This run uses the IHP SG13G2 PDK with a modified .lib file. The gates' delay, capacitance and power values were changed, so the results differ from those of the original IHP SG13G2. The other PDK files (.lef, .gds, wire RC) are unchanged.

[src/rtl/digit_format_seq.sv]
// digit_format_seq: scans display digits for leading-zero blanking and commits data/DP/Blank atomically; DIGIT_FORMAT_BLINK_EN adds overflow blinking
module digit_format_seq #(
  parameter int N_DIGITS = 6,
  parameter int N_ACTIVE = 4,
  parameter int N_MODES = 4,
  parameter int MODE_W = 2,
  parameter logic [4*N_MODES-1:0] DP_IDX = 16'h32FF,
  parameter logic [N_MODES-1:0] LZB_EN = 4'b1110,
  parameter int BLINK_HALF = 25_000_000
) (
  input  logic                  clk,
  input  logic                  reset_n,
  input  logic                  in_valid,
  output logic                  in_ready,
  input  logic [4*N_ACTIVE-1:0] data,
  input  logic [MODE_W-1:0]     mode,
  input  logic                  overflow,
  output logic                  out_valid,
  output logic [4*N_ACTIVE-1:0] digits_out,
  output logic [N_DIGITS-1:0]   DP,
  output logic [N_DIGITS-1:0]   Blank
);
  localparam int CW = $clog2(N_ACTIVE);
  typedef enum logic [1:0] {IDLE, SCAN, COMMIT} state_t;
  state_t state;
  logic [4*N_ACTIVE-1:0] data_r;
  logic [MODE_W-1:0] mode_r;
  logic ovf_r, leading;
  logic [CW-1:0] cnt;
  logic [N_ACTIVE-1:0] mask;
  logic [N_DIGITS-1:0] blank_r, dp_n;
  logic [31:0] mi;
  logic [3:0] dp_field, floor_idx, nib;
  logic mode_ok, lzb, blank_now;
  always_comb begin
    mi = 32'(mode_r);
    mode_ok = mi < N_MODES;
    dp_field = mode_ok ? 4'(DP_IDX >> (4 * mi)) : 4'hF;
    lzb = mode_ok & |(LZB_EN & (N_MODES'(1) << mi));
    floor_idx = (dp_field == 4'hF) ? 4'd0 : dp_field;
    nib = 4'(data_r >> (4 * cnt));
    blank_now = leading & lzb & (nib == 4'd0) & (32'(cnt) > 32'(floor_idx));
    dp_n = (dp_field == 4'hF) ? '0 : N_DIGITS'(1) << dp_field;
  end
  always_ff @(posedge clk or negedge reset_n) begin
    if (!reset_n) begin
      state <= IDLE;
      in_ready <= 1'b1;
      out_valid <= 1'b0;
      data_r <= '0;
      mode_r <= '0;
      ovf_r <= 1'b0;
      leading <= 1'b0;
      cnt <= '0;
      mask <= '0;
      digits_out <= '0;
      DP <= '0;
      blank_r <= '1;
    end else begin
      out_valid <= 1'b0;
      case (state)
        IDLE: if (in_valid) begin
          data_r <= data;
          mode_r <= mode;
          ovf_r <= overflow;
          cnt <= CW'(N_ACTIVE - 1);
          leading <= 1'b1;
          mask <= '0;
          in_ready <= 1'b0;
          state <= SCAN;
        end
        SCAN: begin
          if (blank_now) mask <= mask | (N_ACTIVE'(1) << cnt);
          else leading <= 1'b0;
          cnt <= cnt - 1'b1;
          if (cnt == CW'(1)) state <= COMMIT;
        end
        default: begin
          digits_out <= data_r;
          DP <= dp_n;
          blank_r[N_ACTIVE-1:0] <= mask;
          out_valid <= 1'b1;
          in_ready <= 1'b1;
          state <= IDLE;
        end
      endcase
    end
  end
`ifdef DIGIT_FORMAT_BLINK_EN
  localparam int BW = $clog2(BLINK_HALF + 1);
  logic [BW-1:0] bcnt;
  logic dark, ovf_c;
  // phase restarts visible on every commit so a fresh frame is always seen first
  always_ff @(posedge clk or negedge reset_n) begin
    if (!reset_n) begin
      bcnt <= '0;
      dark <= 1'b0;
      ovf_c <= 1'b0;
    end else if (state == COMMIT) begin
      bcnt <= '0;
      dark <= 1'b0;
      ovf_c <= ovf_r;
    end else if (bcnt == BW'(BLINK_HALF - 1)) begin
      bcnt <= '0;
      dark <= ~dark;
    end else begin
      bcnt <= bcnt + 1'b1;
    end
  end
  assign Blank = (ovf_c & dark) ? '1 : blank_r;
`else
  logic unused_ovf;
  assign unused_ovf = ovf_r;
  assign Blank = blank_r;
`endif
endmodule

[config.mk]
export PLATFORM = ihp-sg13g2
export DESIGN_NAME = digit_format_seq
export DESIGN_NICKNAME = d
export VERILOG_FILES = /design/src/rtl/digit_format_seq.sv
export SDC_FILE = /design/constraint.sdc
export NUM_CORES = 1
export LEC_CHECK = 0
export BUFFER_PORTS_ARGS = -buffer_cell sg13g2_buf_2
export CAP_MARGIN = 0
export CORE_ASPECT_RATIO = 1.2
export CORE_MARGIN = 22
export CORE_UTILIZATION = 50
export DETAILED_ROUTE_END_ITERATION = 8
export LIB_FILES = /design/modified/sg13g2_stdcell_typ_1p20V_25C.lib
export PLACE_DENSITY = 0.74
export SYNTH_ARGS = -nofsm -noshare
export SYNTH_HDL_FRONTEND = slang
export SYNTH_SLANG_ARGS = --single-unit
[constraint.sdc]
create_clock -name clk -period 2.8 [get_ports clk]
set_clock_uncertainty 0.2 [all_clocks]
set_input_delay 0.7 -clock clk [delete_from_list [all_inputs] [get_ports clk]]
set_output_delay 0.7 -clock clk [all_outputs]
set_load 0.005 [all_outputs]
[ihp-sg13g2_excerpts/config.mk]
# Some lines of ihp-sg13g2/config.mk
# A value set with ?= is a default, which the design's own settings replace.
export DONT_USE_CELLS += \
sg13g2_lgcp_1 \
sg13g2_sighold \
sg13g2_slgcp_1 \
sg13g2_dfrbp_2
export MIN_ROUTING_LAYER    ?= Metal2
export MAX_ROUTING_LAYER    ?= Metal5
[ihp-sg13g2_excerpts/tech.lef]
# Some lines of ihp-sg13g2/lef/sg13g2_tech.lef
LAYER Metal1
  TYPE ROUTING ;
  DIRECTION HORIZONTAL ;
  PITCH 0.42 ;
  WIDTH 0.16 ;
END Metal1
LAYER Metal2
  TYPE ROUTING ;
  DIRECTION VERTICAL ;
  PITCH 0.48 ;
  WIDTH 0.20 ;
END Metal2
LAYER Metal3
  TYPE ROUTING ;
  DIRECTION HORIZONTAL ;
  PITCH 0.42 ;
  WIDTH 0.20 ;
END Metal3
LAYER Metal4
  TYPE ROUTING ;
  DIRECTION VERTICAL ;
  PITCH 0.48 ;
  WIDTH 0.20 ;
END Metal4
LAYER Metal5
  TYPE ROUTING ;
  DIRECTION HORIZONTAL ;
  PITCH 0.42 ;
  WIDTH 0.20 ;
END Metal5
# Some lines of ihp-sg13g2/lef/sg13g2_stdcell.lef
SITE CoreSite
  CLASS CORE ;
  SIZE 0.48 BY 3.78 ;
END CoreSite
[ihp-sg13g2_excerpts/setRC.tcl]
# Some lines of ihp-sg13g2/setRC.tcl
# Resistance in kohm and capacitance in pF, per um of wire. Final timing uses extracted values instead.
set_layer_rc -layer Metal2 -resistance 2.53519E-03 -capacitance 1.69121E-04
set_layer_rc -layer Metal3 -resistance 1.54329E-03 -capacitance 1.82832E-04
set_layer_rc -layer Metal4 -resistance 6.31424E-04 -capacitance 1.66454E-04
set_layer_rc -layer Metal5 -resistance 6.84051E-04 -capacitance 8.57431E-05
set_wire_rc -signal -resistance 2.07259E-03 -capacitance 1.73072E-04
set_wire_rc -clock -resistance 2.48603E-03 -capacitance 1.44812E-04
[ihp-sg13g2_excerpts/modified/cells.lib]
/* Modified .lib (not the original IHP SG13G2 values) */
/* Excerpt of the modified library that the flow read. Cells: for some kinds of gate, the type with
   the most instances after synthesis (run 1). It also covers part of the worst setup path after
   synthesis (run 1). Some of that path's arcs have their delay table, with only the index points
   near the path's slews and loads. Of an arc's conditions, only those that set its delay on the
   path are kept. The other tables are samples, cut to their first index points. Everything else is
   left out. */
/* /design/modified/sg13g2_stdcell_typ_1p20V_25C.lib (modified) */
library (sg13g2_stdcell_typ_1p20V_25C) {
  delay_model : table_lookup;
  capacitive_load_unit (1,pf);
  leakage_power_unit : "1pW";
  time_unit : "1ns";
  voltage_unit : "1V";
  nom_voltage : 1.2;
  power_lut_template (POWER_7x7ds1) {
    variable_1 : input_transition_time;
    variable_2 : total_output_net_capacitance;
  }
  lu_table_template (TIMING_DELAY_7x7ds1) {
    variable_1 : input_net_transition;
    variable_2 : total_output_net_capacitance;
  }
  power_lut_template (passive_POWER_7x1ds1) {
    variable_1 : input_transition_time;
  }
  cell (sg13g2_a21oi_1) {
    area : 9.072;
    cell_leakage_power : 156.833;
    pin (Y) {
      direction : "output";
      function : "!((A1*A2)+B1)";
      timing () {
        related_pin : "A1";
        timing_sense : negative_unate;
        timing_type : combinational;
        cell_rise (TIMING_DELAY_7x7ds1) {
          index_1 ("0.0186, 0.0966, 0.174");
          index_2 ("0.001, 0.0234, 0.039");
          values ( \
            "0.032368, 0.123305, 0.185428", \
            "0.050127, 0.145702, 0.208117", \
            "0.0598483, 0.164532, 0.227741" \
          );
        }
      }
    }
    pin (A1) {
      direction : "input";
      capacitance : 0.0022303;
    }
    pin (A2) {
      direction : "input";
      capacitance : 0.00225662;
    }
    pin (B1) {
      direction : "input";
      capacitance : 0.00212993;
    }
  }
  cell (sg13g2_and2_1) {
    area : 9.072;
    cell_leakage_power : 188.526;
    pin (X) {
      direction : "output";
      function : "(A*B)";
      timing () {
        related_pin : "A";
        timing_sense : positive_unate;
        timing_type : combinational;
        cell_rise (TIMING_DELAY_7x7ds1) {
          index_1 ("0.0186, 0.0966");
          index_2 ("0.001, 0.0234");
          values ( \
            "0.0735902, 0.149941", \
            "0.109321, 0.186752" \
          );
        }
      }
    }
    pin (A) {
      direction : "input";
      capacitance : 0.00282224;
    }
    pin (B) {
      direction : "input";
      capacitance : 0.00281509;
    }
  }
  cell (sg13g2_buf_1) {
    area : 7.2576;
    cell_leakage_power : 211.809;
    pin (X) {
      direction : "output";
      function : "A";
    }
    pin (A) {
      direction : "input";
      capacitance : 0.00183335;
    }
  }
  cell (sg13g2_buf_16) {
    area : 45.36;
    pin (X) {
      direction : "output";
      function : "A";
      timing () {
        related_pin : "A";
        timing_sense : positive_unate;
        timing_type : combinational;
        cell_rise (TIMING_DELAY_7x7ds1) {
          index_1 ("0.0186, 0.0966");
          index_2 ("0.001, 0.3744");
          values ( \
            "0.0464548, 0.107852", \
            "0.0776963, 0.140084" \
          );
        }
      }
    }
    pin (A) {
      direction : "input";
      capacitance : 0.0138104;
    }
  }
  cell (sg13g2_buf_8) {
    area : 23.5872;
    pin (X) {
      direction : "output";
      function : "A";
      timing () {
        related_pin : "A";
        timing_sense : positive_unate;
        timing_type : combinational;
        cell_rise (TIMING_DELAY_7x7ds1) {
          index_1 ("0.0186, 0.0966");
          index_2 ("0.001, 0.1872");
          values ( \
            "0.0463724, 0.10683", \
            "0.0777532, 0.139187" \
          );
        }
      }
    }
    pin (A) {
      direction : "input";
      capacitance : 0.00693828;
    }
  }
  cell (sg13g2_dfrbpq_1) {
    area : 48.9888;
    cell_leakage_power : 837.246;
    pin (Q) {
      direction : "output";
      function : "IQ";
      timing () {
        related_pin : "CLK";
        timing_sense : non_unate;
        timing_type : rising_edge;
        cell_rise (TIMING_DELAY_7x7ds1) {
          index_1 ("0.0186, 0.0966");
          index_2 ("0.001, 0.0234, 0.039");
          values ( \
            "0.173506, 0.245927, 0.294008", \
            "0.21521, 0.288269, 0.336479" \
          );
        }
      }
    }
    pin (CLK) {
      direction : "input";
      capacitance : 0.00210496;
      internal_power () {
        rise_power (passive_POWER_7x1ds1) {
          index_1 ("0.0186, 0.0966");
          values ( \
            "0.0132562, 0.0127926" \
          );
        }
      }
    }
    pin (D) {
      direction : "input";
      capacitance : 0.00107891;
    }
    pin (RESET_B) {
      direction : "input";
      capacitance : 0.00386586;
    }
    ff (IQ,IQN) {
      clear : "RESET_B'";
      clocked_on : "CLK";
      next_state : "D";
    }
  }
  cell (sg13g2_inv_1) {
    area : 5.4432;
    cell_leakage_power : 108.366;
    pin (Y) {
      direction : "output";
      function : "!(A)";
      timing () {
        related_pin : "A";
        timing_sense : negative_unate;
        timing_type : combinational;
        cell_rise (TIMING_DELAY_7x7ds1) {
          index_1 ("0.0186, 0.0966, 0.174");
          index_2 ("0.001, 0.0234, 0.039");
          values ( \
            "0.0146009, 0.0602768, 0.0909773", \
            "0.0282817, 0.0904391, 0.122363", \
            "0.0351161, 0.114331, 0.149978" \
          );
        }
      }
    }
    pin (A) {
      direction : "input";
      capacitance : 0.00237998;
    }
  }
  cell (sg13g2_mux2_1) {
    area : 18.144;
    cell_leakage_power : 497.605;
    pin (X) {
      direction : "output";
      function : "(!S*A0)+(S*A1)";
      timing () {
        related_pin : "S";
        timing_sense : negative_unate;
        timing_type : combinational;
        when : "(A0 * !A1)";
        cell_fall (TIMING_DELAY_7x7ds1) {
          index_1 ("0.0186, 0.0966");
          index_2 ("0.001, 0.0234");
          values ( \
            "0.1095, 0.1617", \
            "0.135874, 0.188018" \
          );
        }
      }
      internal_power () {
        related_pin : "S";
        rise_power (POWER_7x7ds1) {
          index_1 ("0.0186, 0.0966, 0.174");
          index_2 ("0.001, 0.0234, 0.039");
          values ( \
            "0.00934907, 0.00974109, 0.00976942", \
            "0.00925499, 0.00962713, 0.00968728", \
            "0.00922286, 0.00952207, 0.00958552" \
          );
        }
      }
    }
    pin (A0) {
      direction : "input";
      capacitance : 0.00247469;
    }
    pin (A1) {
      direction : "input";
      capacitance : 0.0025673;
    }
    pin (S) {
      direction : "input";
      capacitance : 0.00449478;
    }
  }
  cell (sg13g2_nand2_1) {
    area : 7.2576;
    cell_leakage_power : 169.803;
    pin (Y) {
      direction : "output";
      function : "!(A*B)";
      timing () {
        related_pin : "A";
        timing_sense : negative_unate;
        timing_type : combinational;
        cell_rise (TIMING_DELAY_7x7ds1) {
          index_1 ("0.0186, 0.0966, 0.174");
          index_2 ("0.001, 0.0234");
          values ( \
            "0.0145395, 0.0555906", \
            "0.0279716, 0.0828883", \
            "0.0346748, 0.104517" \
          );
        }
      }
    }
    pin (A) {
      direction : "input";
      capacitance : 0.00285707;
    }
    pin (B) {
      direction : "input";
      capacitance : 0.00294834;
    }
  }
  cell (sg13g2_nor2_1) {
    area : 7.2576;
    cell_leakage_power : 151.75;
    pin (Y) {
      direction : "output";
      function : "!(A+B)";
    }
    pin (A) {
      direction : "input";
      capacitance : 0.00228051;
    }
    pin (B) {
      direction : "input";
      capacitance : 0.00218929;
    }
  }
  cell (sg13g2_nor2b_2) {
    area : 12.7008;
    pin (Y) {
      direction : "output";
      function : "!(A+!B_N)";
      timing () {
        related_pin : "B_N";
        timing_sense : positive_unate;
        timing_type : combinational;
        cell_rise (TIMING_DELAY_7x7ds1) {
          index_1 ("0.0186, 0.0966");
          index_2 ("0.001, 0.0468");
          values ( \
            "0.0856275, 0.23324", \
            "0.127077, 0.274818" \
          );
        }
      }
    }
    pin (A) {
      direction : "input";
      capacitance : 0.00425374;
    }
    pin (B_N) {
      direction : "input";
      capacitance : 0.00201035;
    }
  }
  cell (sg13g2_o21ai_1) {
    area : 9.072;
    cell_leakage_power : 229.218;
    pin (Y) {
      direction : "output";
      function : "!((A1+A2)*B1)";
      timing () {
        related_pin : "A1";
        timing_sense : negative_unate;
        timing_type : combinational;
        cell_rise (TIMING_DELAY_7x7ds1) {
          index_1 ("0.0186, 0.0966");
          index_2 ("0.001, 0.0234, 0.039");
          values ( \
            "0.0447838, 0.14983, 0.221759", \
            "0.0638834, 0.171541, 0.24366" \
          );
        }
      }
      internal_power () {
        related_pin : "B1";
        rise_power (POWER_7x7ds1) {
          index_1 ("0.0186, 0.0966, 0.174");
          index_2 ("0.001, 0.0234");
          values ( \
            "0.00291718, 0.00380181", \
            "0.002653, 0.00339524", \
            "0.00290841, 0.00314607" \
          );
        }
      }
    }
    pin (A1) {
      direction : "input";
      capacitance : 0.00259609;
    }
    pin (A2) {
      direction : "input";
      capacitance : 0.00257226;
    }
    pin (B1) {
      direction : "input";
      capacitance : 0.00247142;
    }
  }
  cell (sg13g2_or4_1) {
    area : 14.5152;
    cell_leakage_power : 234.566;
    pin (X) {
      direction : "output";
      function : "(A+B+C+D)";
      timing () {
        related_pin : "A";
        timing_sense : positive_unate;
        timing_type : combinational;
        cell_rise (TIMING_DELAY_7x7ds1) {
          index_1 ("0.0186, 0.0966, 0.174");
          index_2 ("0.001, 0.0234");
          values ( \
            "0.045934, 0.0932899", \
            "0.0752284, 0.12248", \
            "0.0954713, 0.143563" \
          );
        }
      }
    }
    pin (A) {
      direction : "input";
      capacitance : 0.00271724;
    }
    pin (B) {
      direction : "input";
      capacitance : 0.00262201;
    }
    pin (C) {
      direction : "input";
      capacitance : 0.00258761;
    }
    pin (D) {
      direction : "input";
      capacitance : 0.0025014;
    }
  }
  cell (sg13g2_tiehi) {
    area : 7.2576;
    cell_leakage_power : 77.8086;
    pin (L_HI) {
      direction : "output";
      function : "1";
    }
  }
}
# results with the modified .lib
Word-level counts from Yosys, hierarchy flattened
Cells that the tools add are included.
W data, S select, Z words.
- output and inout bits: 30
- logic and storage cells: 57
- input port bits: 22
- bits in registers: 55
- equal/unequal tests: 7
- muxes and demuxes: 16
- reductions and logical operators: 11
- bitwise logic cells: 5
- shift-type cells: 5
- $lt $le $gt $ge: 1
- add/sub/neg operators: 1
- operators by type and width (kind ; count):
    $shr A16 B4 Y4 ; 1
    $shr A14 B4 Y4 const A ; 1
    $mux W4 ; 3
    $ne A2 B2 Y1 const B ; 4
    $pmux W2 S2 ; 2
    $pmux W4 S2 ; 1
    $reduce_and A2 Y1 ; 4
    $shl A1 B2 Y4 const A ; 2
    $mux W2 ; 3
    $mux W6 ; 1
    $reduce_and A3 Y1 ; 2
    $shl A1 B4 Y6 const A ; 1
    $eq A2 B1 Y1 const B ; 2
    $eq A4 B4 Y1 const B ; 1
    $gt A2 B4 Y1 ; 1
    $logic_not A4 Y1 ; 1
    $mux W1 ; 4
    $or A4 B4 Y4 ; 1
    $pmux W1 S2 ; 2
    $and A1 B1 Y1 ; 3
    $reduce_or A3 Y1 ; 1
    $logic_not A2 Y1 ; 1
    $reduce_bool A2 Y1 ; 1
    $reduce_or A2 Y1 ; 1
    other kinds (2) ; 2

Longest topological paths before layout
Gate-level depths: netlist (run 1).
- word-level depth: 7
- gate-level depth with buffers: 5
- depth with buffers taken out: 4

Worst setup path after synthesis (run 1)
Ideal clock, no wire load.
- path type: input-to-reg
- start point: input in_valid
- end point: register mode_r[1]
- setup time: 0.132 ns
- stages: 5
- slack: 1.293 ns
- data arrival time: 1.175 ns
- required time: 2.468 ns
- path buffers: 2
- path through: nor2b_2 > nor2b_2 > buf_8 > buf_16 > mux2_1
- word-level cells in the longest chain between the ends: 1
- RTL lines (what ; line ; source):
    from (decl) ; 13 ; input logic in_valid,
    $reduce_and A2 Y1 (no line) ; - ;
    to (signal assigned) ; 64 ; mode_r <= mode;
    to (decl) ; 27 ; logic [MODE_W-1:0] mode_r;
Every way passes these cells.
A chain may end at the register's enable or synchronous reset.

Worst setup path in the final report (run 1)
- start point: input in_valid
- end point: register data_r[15]
- word-level cells in the longest chain between the ends: 1
- RTL lines (what ; line ; source):
    $reduce_and A2 Y1 (no line) ; - ;
    to (signal assigned) ; 63 ; data_r <= data;
    to (decl) ; 26 ; logic [4*N_ACTIVE-1:0] data_r;
Every way passes these cells.

Cells and area after synthesis (run 1), for the excerpt's cell types
- cells by type (library cell ; count ; area (um^2)):
    dfrbpq_1 ; 51 ; 2498.4
    mux2_1 ; 34 ; 616.9
    inv_1 ; 10 ; 54.4
    o21ai_1 ; 9 ; 81.6
    buf_1 ; 9 ; 65.3
    nand2_1 ; 7 ; 50.8
    or4_1 ; 5 ; 72.6
    a21oi_1 ; 5 ; 45.4
    nor2_1 ; 5 ; 36.3
    nor2b_2 ; 2 ; 25.4
    and2_1 ; 2 ; 18.1
    buf_16 ; 1 ; 45.4
    buf_8 ; 1 ; 23.6
    tiehi ; 1 ; 7.3
    types not in the excerpt (10) ; 14 ; 168.7
    total ; 156 ; 3810.2

Slew, load and delay along the worst setup path after synthesis (run 1)
Ideal clock, no wire load.
- path type: input-to-reg
- input arrival: 0.7000 ns
- arcs (library cell ; timing arc ; edges ; input transition (ns) ; output load (pF) ; cell delay (ns) ; output arrival (ns)):
    nor2b_2 ; B_N -> Y ; rise -> rise ; 0.0000 ; 0.0079 ; 0.0979 ; 0.7979
    nor2b_2 ; B_N -> Y ; rise -> rise ; 0.0606 ; 0.0070 ; 0.1275 ; 0.9254
    buf_8 ; A -> X ; rise -> rise ; 0.0601 ; 0.0503 ; 0.0792 ; 1.0046
    buf_16 ; A -> X ; rise -> rise ; 0.0330 ; 0.0454 ; 0.0596 ; 1.0641
    mux2_1 ; S -> X ; rise -> fall ; 0.0215 ; 0.0011 ; 0.1107 ; 1.1748
- data arrival time: 1.1748 ns
- required time: 2.4678 ns
- slack: 1.2930 ns

# results with the modified .lib
==> summary.md, run 1 <==
| Metric | Value |
|---|---|
| Status | `finished clean` |
| RSZ-0062 raised after global routing | `no` |
| Antenna violations before repair | `0` |
| Max stage delay on crit path | `~0.25 ns` |
| Metal3 GRT Util | `0.0729` |
| Die Wd | `124 µm` |
| Main synth FF type | `dfrbpq_1` |
| Crit path cell chain | `buf_2, nor2b_2, nor2b_2, buf_1, mux2_1` |
| Worst path required time | `about 2.7 ns` |
| Die area | `0.0173 mm²` |
| Synthesized instance count | `156` |
| P per Cell Area | `648 mW/mm²` |
| WHS Path Cells | `1` |
| Sw Pwr | `about 0.46 mW` |
| Total Wirelength | `6320 µm` |
| Least-Margin Pin Slew | `~0.20 ns` |
| Antenna cells | `0` |
| Pins Over Slew Limit | `0` |
| Synthesis-to-layout area growth | `15.0%` |
| Vias per cell | `a little under 6` |
| TritonCTS clock tree | `built` |
| GR Util Metal4 | `0` |
| Fin. Hold Viols | `0` |
| Sw frac | `0.161` |
| Routed WL per cell | `around 29 µm` |
| Final Cell Area | `between 0.004 and 0.005 mm²` |
| Avg Cell Area, Syn | `around 24 µm²` |
| Top-area cell type share of the netlist area | `0.656` |
| Netlist Area Pre-Place | `between 0.003 and 0.004 mm²` |
| Top cells by area, synth | `dfrbpq_1 (66%), mux2_1 (16%), o21ai_1 (2.1%), or4_1 (1.9%), buf_1 (1.7%)` |
| # clock sinks | `51` |
| Vias in the first global route | `around 1400` |
| CTS Buf Count | `9` |
| Setup crit start kind | `primary input` |
| Synth cell types | `24` |
| Flop-to-flop setup slack | `between 1.5 and 2 ns` |
| Leakage power | `~320 nW` |
| Hold-fix buffers, CTS | `0` |
| Die Y | `140 µm` |
| Worst-skew pair later-pin latency | `0.17 ns` |
| Hold wc startpoint | `mask[1]` |
| Largest net degree at the start of global routing | `9` |
| Setup violators final | `0` |
| Total Routing Usage GR | `0.0527` |
| Critical setup path kind | `in -> reg` |
| DRC | `0` |
| Critical-path top delay cell | `nor2b_2` |
| Core area | `roughly 0.0075 mm²` |
| First-pass GRT wire length | `9730 µm` |
| Tightest Hold Check Type | `reg -> reg` |
| Fin Setup TNS | `0 ns` |
| Synth area leader | `dfrbpq_1` |
| Placer Congestion | `between 0.5 and 0.6` |
| CTS clk-pin slew, worst paths | `around 0.03 ns` |
| R2R Path End | `data_r[15]` |
| Min cycle time layout | `1.64 ns` |
| Gr ovfl total | `0` |
| Setup bufs post-CTS | `0` |
| Metal2 usage | `0.148` |
| Hold Slack | `just over 0.07 ns` |
| Clock Tree Buf Depth | `2` |
| Reg-to-Reg Start | `state[1]` |
| Seq/Total Area, Yosys | `0.656` |
| Synth warn | `1` |
| MaxCap Viol Count | `0` |
| Top-Level Pins | `52` |
| Cts repair resizes | `0` |
| Hold Path End | `Blank[1]` |
| Worst R2R Path Depth | `4` |
| Final period util | `0.587` |
| Via count | `1282` |
| Filler instances | `389` |
| Initial drt markers | `60` |
| Critical path data arrival time | `about 1.5 ns` |
| H-tree depth | `3` |
| Antenna-violating nets left | `0` |
| Top Usage Layer GRT | `Metal2` |
| Max IR drop VDD | `~4.2 mV` |
| Root Driver | `buf_4` |
| Starting Density | `0.509` |
| Ratio of cells with drive above 1 in the final layout | `0.276` |
| #FFs+latches synth | `51` |
| Tapcell count | `0` |
| FMAX | `roughly 610 MHz` |
| Pins over their fanout limit | `0` |
| Seq pwr share | `0.653` |
| Pint | `approximately 2.4 mW` |
| Row count | `25` |
| Most frequent CP cell | `nor2b_2` |
| Critical path peak fanout | `8` |
| First-pass DRT Iterations | `4` |
| Final net count | `240` |
| Slew headroom | `0.919` |
| Count of input and output buffers | `44` |
| Comb pwr share | `0.220` |
| Placed cell areas | `~0.0042 mm²` |
| DP Wirelength | `roughly 5100 µm` |
| CP Capture Type | `register` |
| Clock share of power | `0.128` |
[layer usage]
layer	share of wire	routed length, µm
Metal2	0.61	3850
Metal3	0.38	2370
Metal4	0.016	99
Metal5	0	0
[Yosys cell counts (2+ instances only)]
cell,count
or4_1,5
nand2b_1,3
nor2b_2,2
nor2_1,5
dfrbpq_1,51
inv_1,10
nor2b_1,2
a22oi_1,2
a21oi_1,5
mux2_1,34
o21ai_1,9
nand2_1,7
buf_1,9
and2_1,2
[worst max-delay path, delay by kind of cell]
kind	cells	cell delay, ns
simple gates	2	0.38
mux	1	0.16
buf+inv	2	0.25
[flip-flops by register name, summed over array words and instances, names as in the netlist]
signal / count
data_r: 16
digits_out: 16
Blank: 4
mask: 4
DP: 2
cnt: 2
mode_r: 2
state: 2
in_ready: 1
leading: 1
out_valid: 1
[power by group through the flow]
stage | Combinational, mW | Clock (mW) | Sequential, mW
floorplan | 0.422 | 0 | 1.82
global placement | 0.612 | 0 | 1.85
detailed placement | 0.630 | 0 | 1.87
CTS | 0.636 | 0.370 | 1.86
global route | 0.686 | 0.397 | 1.88
finish | 0.625 | 0.362 | 1.85
[final cells by class]
cell class | instances | area [µm²] | share of cell area
multi-input cells | 81 | 1100 | 0.251
repair buffers | 59 | 508 | 0.116
clock buffers | 14 | 176 | 0.0402
tie cells | 6 | 43.5 | 0.00994
flip-flops and latches | 51 | 2500 | 0.570
inverters | 10 | 54.4 | 0.0124
[per-stage QoR]
step,instances,setup slack [ns],util,power [mW]
after global placement,207,1.01,0.562,2.46
final,221,1.16,0.585,2.84
after CTS,221,1.17,0.585,2.86
after global routing,221,1.13,0.585,2.97
after floorplan,160,1.29,-,2.24
after detailed placement,207,0.982,0.562,2.50
[logic make-up (layout without fill, tap and decap cells)]
| family | Yosys count | in the layout | share of synthesized area |
|---|---|---|---|
| mux | 36 | 36 | 0.177 |
| other cells | 2 | 6 | 0.00381 |
| buf+inv | 22 | 83 | 0.0519 |
| flops | 51 | 51 | 0.656 |
| compound gates | 16 | 16 | 0.0390 |
| simple gates | 29 | 29 | 0.0724 |
[how the worst max path moves through the flow]
| stage | startpoint | to | slack (ns) | cells after the start |
|---|---|---|---|---|
| floorplan | in_valid | mode_r[1] | 1.29 | 5 |
| global placement | in_valid | data_r[7] | 1.01 | 5 |
| detailed placement | in_valid | data_r[15] | 0.98 | 5 |
| CTS | in_valid | data_r[15] | 1.17 | 5 |
| global route | in_valid | data_r[15] | 1.13 | 5 |
| finish | in_valid | data_r[15] | 1.16 | 5 |
[cell usage in the layout, fill, tap and decap left out, drive strengths merged]
cell and count:
a21oi 5, a22oi 2, and2 2, buf 73, dfrbpq 51, inv 10
mux2 35, mux4 1, nand2 7, nand2b 3, nand3 1, nor2 5
nor2b 4, nor3 1, o21ai 9, or2 1, or4 5, tiehi 2
tielo 4
No activity file was read; power rests on OpenSTA's default activity.
==> run 2: changes to the inputs <==
Settings changed: ABC_AREA from default to 1, PLACE_DENSITY 0.74 to 0.73.
Clock period 2.8 ns to 1.7 ns, I/O delays scaled along.
# results with the modified .lib
==> run 2 against run 1 <==
Via count increased by 8.0%; core utilization increased by 1.1 points; sequential power increased by 66%; highest routed layer unchanged.
==> summary.md, run 2 <==
| Metric | Value |
|---|---|
| Final period util | `0.724` |
| Routed WL per cell | `23.6 µm (was 28.6 µm)` |
| Starting Density | `0.519 (was 0.509)` |
| # clock sinks | `51 (unchanged)` |
| Worst R2R Path Depth | `4 (unchanged)` |
| Final net count | `286 (was 240)` |
| Ratio of cells with drive above 1 in the final layout | `0.228 (was 0.276)` |
| Fin. Hold Viols | `0 (unchanged)` |
| Least-Margin Pin Slew | `0.232 ns (was 0.202 ns)` |
| Leakage power | `315 nW (was 318 nW)` |
| RSZ-0062 raised after global routing | `no (unchanged)` |
| Setup violators final | `0 (unchanged)` |
| Cell with the most instances after synthesis | `dfrbpq_1 (unchanged)` |
| Min cycle time layout | `about 1.2 ns` |
| Flop-to-flop setup slack | `0.47 ns (was 1.51 ns)` |
| Max IR drop VDD | `14.6 mV (was 4.21 mV)` |
| CP Capture Type | `register (unchanged)` |
| FMAX | `about 800 MHz` |
| Antenna violations before repair | `0 (unchanged)` |
| Total Routing Usage GR | `0.0519 (was 0.0527)` |
| Worst path required time | `1.55 ns (was 2.65 ns)` |
| Gr ovfl total | `0 (unchanged)` |
| Antenna cells | `0 (unchanged)` |
| Vias in the first global route | `1532 (was 1435)` |
| MaxCap Viol Count | `0 (unchanged)` |
| Initial drt markers | `43 (was 60)` |
| Tightest Hold Check Type | `reg -> reg (unchanged)` |
| Core area | `0.00762 mm² (was 0.00748 mm²)` |
| Status | `finished clean (unchanged)` |
| Placer Congestion | `0.496 (was 0.507)` |
| Die Y | `141 µm (was 140 µm)` |
| Critical path data arrival time | `1.08 ns (was 1.49 ns)` |
| Netlist Area Pre-Place | `0.00396 mm² (was 0.00381 mm²)` |
| R2R Path End | `data_r[4] (was data_r[15])` |
| Die Wd | `125 µm (was 124 µm)` |
| Crit path from | `state[1] (was in_valid)` |
| CTS Buf Count | `9 (unchanged)` |
| Top-area cell type share of the netlist area | `0.632 (was 0.656)` |
| Count of input and output buffers | `44 (unchanged)` |
| Seq/Total Area, Yosys | `0.632 (was 0.656)` |
| First-pass DRT Iterations | `4 (unchanged)` |
| Reg-to-Reg Start | `state[1] (unchanged)` |
| Synthesized instance count | `203 (was 156)` |
| Largest registers | `data_r (16), digits_out (16) (unchanged)` |
| P per Cell Area | `1070 mW/mm² (was 648 mW/mm²)` |
| Synth cell types | `19 (was 24)` |
| Slew headroom | `0.907 (was 0.919)` |
| Pins over their fanout limit | `0 (unchanged)` |
| Post-Place Cells | `253 (was 207)` |
| Commonest non-fill, non-tap cell in the layout | `dfrbpq_1 (unchanged)` |
| Root Driver | `buf_4 (unchanged)` |
| Most frequent cells in the layout | `dfrbpq_1 (51), buf_2 (49), nand2_1 (34) (was dfrbpq_1 (51), buf_2 (49), mux2_1 (34))` |
| Vias per cell | `5.18 (was 5.80)` |
| Row count | `25 (unchanged)` |
| DRC | `0 (unchanged)` |
| Tapcell count | `0 (unchanged)` |
| Hold-fix buffers, CTS | `0 (unchanged)` |
| Largest net degree at the start of global routing | `9 (unchanged)` |
| Cts repair resizes | `0 (unchanged)` |
| CTS clk-pin slew, worst paths | `0.04 ns (was 0.03 ns)` |
| Synthesis-to-layout area growth | `14.8% (was 15.0%)` |
| Top cells by count, synth | `dfrbpq_1 (51), nand2_1 (34), inv_1 (27) (was dfrbpq_1 (51), mux2_1 (34), inv_1 (10))` |
| Worst-skew pair later-pin latency | `0.18 ns (was 0.17 ns)` |
| Fin Setup TNS | `0 ns (unchanged)` |
| Worst Setup EP | `data_r[4] (was data_r[15])` |
| Pins Over Slew Limit | `0 (unchanged)` |
| H-tree depth | `3 (unchanged)` |
| Clock Tree Buf Depth | `2 (unchanged)` |
| Setup bufs post-CTS | `0 (unchanged)` |
| Die area | `0.0177 mm² (was 0.0173 mm²)` |
| #FFs+latches synth | `51 (unchanged)` |
| Main synth FF type | `dfrbpq_1 (unchanged)` |
| First-pass GRT wire length | `9790 µm (was 9730 µm)` |
| Via count | `1384 (was 1282)` |
| Antenna-violating nets left | `0 (unchanged)` |
| DP Wirelength | `4990 µm (was 5080 µm)` |
| Synth area leader | `dfrbpq_1 (unchanged)` |
| TritonCTS clock tree | `built (unchanged)` |
| Total Wirelength | `6290 µm (was 6320 µm)` |
| Setup crit start kind | `register (was primary input)` |
| Top-Level Pins | `52 (unchanged)` |
| Avg Cell Area, Syn | `19.5 µm² (was 24.4 µm²)` |
| Top cells by area, synth | `dfrbpq_1 (63%), mux2_1 (12%), nand2_1 (6.2%), o21ai_1 (5.0%), inv_1 (3.7%) (was dfrbpq_1 (66%), mux2_1 (16%), o21ai_1 (2.1%), or4_1 (1.9%), buf_1 (1.7%))` |
| Critical setup path kind | `reg -> reg (was in -> reg)` |
| Critical path peak fanout | `8 (unchanged)` |
| Post-Layout Cell Count | `267 (was 221)` |
| Synth warn | `1 (unchanged)` |
-- run 2: worst min path at each step --
stage / from / endpoint / slack (ns) / cells after the start
floorplan: state[1] / out_valid / 0.04 / 0
global placement: DP[2] / DP[2] / 0.06 / 2
detailed placement: digits_out[6] / digits_out[6] / 0.07 / 2
CTS: digits_out[6] / digits_out[6] / 0.08 / 2
global route: digits_out[4] / digits_out[4] / 0.09 / 2
finish: DP[3] / DP[3] / 0.08 / 2
-- run 2: cells by family after synthesis --
logic type / after synthesis / synth area share
flip-flops: 51 / 0.632
AO/OA/AOI/OAI: 28 / 0.0656
other: 2 / 0.00367
AND/OR/NAND/NOR: 55 / 0.109
buffers and inverters: 41 / 0.0711
multiplexers: 26 / 0.119
-- run 2: power by group --
group	internal (mW)	switching [mW]
combinational	0.725	0.452
sequential	2.88	0.192
clock	0.391	0.208
-- run 2: final cells by class --
cell class	instances	area, µm²
Inverter	28	154
Fill cell	410	3080
Clock buffer	14	176
Tie cell	6	43.5
Sequential cell	51	2500
Timing Repair Buffer	59	508
Multi-Input combinational cell	109	1160
-- run 2: layer usage --
layer / GRT usage / vias to the layer above / routed length, µm
Metal1: - / 807 / -
Metal2: 0.136 / 564 / 3490
Metal5: 0 / - / 0
Metal4: 0 / 0 / 76
Metal3: 0.0789 / 13 / 2720
-- run 2: worst max-delay path, cell delays in order (launching register included) --
cell,delay (ns)
dfrbpq_1,0.30
inv_2,0.07
nand3_1,0.20
buf_1,0.20
mux2_1,0.13
-- run 2: per-stage QoR --
step,cell area (µm²),power (mW),util,hold slack (ns),worst slack [ns]
finish,4540,4.85,0.596,0.0757,0.469
global route,4540,5.09,0.596,0.0901,0.371
CTS,4540,4.89,0.596,0.0778,0.435
detailed placement,4370,4.29,0.573,0.0660,0.350
global placement,4370,4.25,0.573,0.0622,0.359
floorplan,3980,3.84,-,0.0448,0.683
==> run 3: changes to the inputs <==
Settings changed: CORE_UTILIZATION 50 to 48, PLACE_DENSITY 0.73 to 0.74.
Clock period 1.7 ns to 1 ns, I/O delays scaled along.
# results with the modified .lib
==> run 3 against run 2 <==
Maximum frequency up 32%; highest routed layer unchanged; design area increased by 1.8%; combinational power is 77% higher.
==> summary.md, run 3 (synthesis gave the netlist of run 2 again) <==
| Metric | Value |
|---|---|
| Core area | `0.00811 mm² (was 0.00762 mm²)` |
| Hold-fix buffers, CTS | `0 (unchanged)` |
| Stages on worst setup path | `5 (was 4)` |
| Post-Layout Cell Count | `275 (was 267)` |
| Antenna cells | `0 (unchanged)` |
| WHS Path Cells | `2 (unchanged)` |
| Seq pwr share | `0.626 (was 0.634)` |
| Max stage delay on crit path | `0.20 ns (was 0.30 ns)` |
| Synthesis-to-layout area growth | `16.9% (was 14.8%)` |
| Clock Tree Buf Depth | `2 (unchanged)` |
| Critical-path top delay cell | `dfrbpq_1 (unchanged)` |
| Commonest non-fill, non-tap cell in the layout | `buf_2 (was dfrbpq_1)` |
| Crit path cell chain | `inv_2, buf_1, buf_1, nand2_1, o21ai_1 (was inv_2, nand3_1, buf_1, mux2_1)` |
| CP top delay family | `buffers and inverters (was flip-flops)` |
| Fin. Hold Viols | `0 (unchanged)` |
| TritonCTS clock tree | `built (unchanged)` |
| Wl on Metal2 | `3800 µm (was 3490 µm)` |
| Status | `finished clean (unchanged)` |
| H-tree depth | `3 (unchanged)` |
| CTS clk-pin slew, worst paths | `0.03 ns (was 0.04 ns)` |
| Hold wc startpoint | `data[14] (was DP[3])` |
| Antenna violations before repair | `0 (unchanged)` |
| Top-Level Pins | `52 (unchanged)` |
| Total Routing Usage GR | `0.0521 (was 0.0519)` |
| Comb pwr share | `0.252 (was 0.243)` |
| Post-Place Cells | `261 (was 253)` |
| Setup violators final | `0 (unchanged)` |
| Placer Congestion | `0.493 (was 0.496)` |
| First-pass DRT Iterations | `4 (unchanged)` |
| Largest registers | `data_r (16), digits_out (16) (unchanged)` |
| Critical path data arrival time | `0.78 ns (was 1.08 ns)` |
| CP Capture Type | `register (unchanged)` |
| DRC | `0 (unchanged)` |
| Worst R2R Path Depth | `5 (was 4)` |
| MaxCap Viol Count | `0 (unchanged)` |
| Leakage power | `356 nW (was 315 nW)` |
| Tapcell count | `0 (unchanged)` |
| Metal3 routed WL | `2530 µm (was 2720 µm)` |
| Flop-to-flop setup slack | `0.06 ns (was 0.47 ns)` |
| Via count | `1405 (was 1384)` |
| DP Wirelength | `5240 µm (was 4990 µm)` |
| Worst-skew pair later-pin latency | `0.18 ns (about the same)` |
| Setup bufs post-CTS | `0 (unchanged)` |
| Largest net degree at the start of global routing | `9 (unchanged)` |
| Slew headroom | `0.954 (was 0.907)` |
| Die area | `0.0182 mm² (was 0.0177 mm²)` |
| Critical setup path kind | `reg -> reg (unchanged)` |
| Clock share of power | `0.123 (was 0.124)` |
| Final period util | `0.936 (was 0.724)` |
| Sw frac | `0.175 (was 0.176)` |
| First-pass GRT wire length | `9830 µm (was 9790 µm)` |
| Filler instances | `434 (was 410)` |
| Metal4 WL | `134 µm (was 76 µm)` |
| R2R Path End | `digits_out[4] (was data_r[4])` |
| Hold Path End | `data_r[14] (was DP[3])` |
| # clock sinks | `51 (unchanged)` |
| Fin Setup TNS | `0 ns (unchanged)` |
| Pint | `6.86 mW (was 3.99 mW)` |
| Critical path peak fanout | `8 (unchanged)` |
| Pins Over Slew Limit | `0 (unchanged)` |
| Starting Density | `0.487 (was 0.519)` |
| Vias in the first global route | `1520 (was 1532)` |
| Die Wd | `127 µm (was 125 µm)` |
| Sw Pwr | `1.46 mW (was 0.852 mW)` |
| Root Driver | `buf_4 (unchanged)` |
| Crit path from | `state[1] (unchanged)` |
| Gr ovfl total | `0 (unchanged)` |
| Tightest Hold Check Type | `in -> reg (was reg -> reg)` |
| Count of input and output buffers | `44 (unchanged)` |
| Reg-to-Reg Start | `state[1] (unchanged)` |
| Worst path required time | `0.84 ns (was 1.55 ns)` |
| Final Util | `0.570 (was 0.596)` |
| Total Wirelength | `6460 µm (was 6290 µm)` |
| Setup crit start kind | `register (unchanged)` |
| Min cycle time layout | `0.936 ns (was 1.23 ns)` |
| Ratio of cells with drive above 1 in the final layout | `0.265 (was 0.228)` |
| Vias per cell | `5.11 (was 5.18)` |
| Max IR drop VDD | `14.7 mV (was 14.6 mV)` |
| Initial drt markers | `50 (was 43)` |
| Most frequent CP cell | `buf_1` |
| RSZ-0062 raised after global routing | `no (unchanged)` |
| Least-Margin Pin Slew | `0.116 ns (was 0.232 ns)` |
| P per Cell Area | `1800 mW/mm² (was 1070 mW/mm²)` |
| Buf/Inv on CP | `3 (was 2)` |
| Antenna-violating nets left | `0 (unchanged)` |
| Final net count | `294 (was 286)` |
| Row count | `26 (was 25)` |
| Die Y | `143 µm (was 141 µm)` |
| FMAX | `1070 MHz (was 812 MHz)` |
| CTS Buf Count | `9 (unchanged)` |
| Pins over their fanout limit | `0 (unchanged)` |
| Routed WL per cell | `23.5 µm (was 23.6 µm)` |
| Most frequent cells in the layout | `buf_2 (58), dfrbpq_1 (50), nand2_1 (33) (was dfrbpq_1 (51), buf_2 (49), nand2_1 (34))` |
-- run 3: cell types whose count changed in the layout (fill, tap and decap cells not counted), sizes merged --
cell / delta
buf: +8
-- run 3: worst max-delay path by stage --
| stage | endpoint | slack, ns |
|---|---|---|
| 5_1_grt | mask[3] | 0.001 |
| 6_report | digits_out[4] | 0.06 |
| 3_3_place_gp | data_r[12] | 0.05 |
| 3_5_place_dp | data_r[10] | 0.04 |
| 2_1_floorplan | data_r[9] | 0.12 |
| 4_1_cts | mask[0] | 0.04 |
-- run 3: final cells by class --
class	instances	area, µm²	area share
flip-flops and latches	51	2500	0.541
multi-input cells	109	1170	0.253
repair buffers	67	582	0.126
tie cells	6	43.5	0.00942
clock buffers	14	176	0.0381
inverters	28	154	0.0333
-- run 3: power groups by stage --
stage               clock network (mW)  logic [mW]  registers [mW]
floorplan                            0        1.35            5.17
global placement                     0        2.06            5.22
detailed placement                   0        2.11            5.25
CTS                               1.05        2.12            5.22
global route                      1.11        2.32            5.29
finish                            1.02        2.09            5.21
-- run 3: what timing repair did --
action | CTS | global route
resized for setup | 0 | 3
endpoints found under the hold margin | 0 | 0
endpoints found under the setup margin | 0 | 4
-- run 3: metal layers --
layer | share of wire | track usage | vias to the layer above
Metal1 | - | - | 820
Metal2 | 0.59 | 0.146 | 569
Metal3 | 0.39 | 0.0728 | 16
Metal4 | 0.021 | 0 | 0
Metal5 | 0 | 0 | -
-- run 3: stage by stage --
step           setup WS, ns  power [mW]  area [µm²]  hold WS [ns]
6_report             0.0641        8.32        4620        0.0287
5_1_grt             0.00150        8.72        4620       0.00979
4_1_cts              0.0372        8.38        4620        0.0200
3_5_place_dp         0.0390        7.36        4440        0.0668
3_3_place_gp         0.0467        7.28        4440        0.0629
2_1_floorplan         0.121        6.52        3980        0.0448
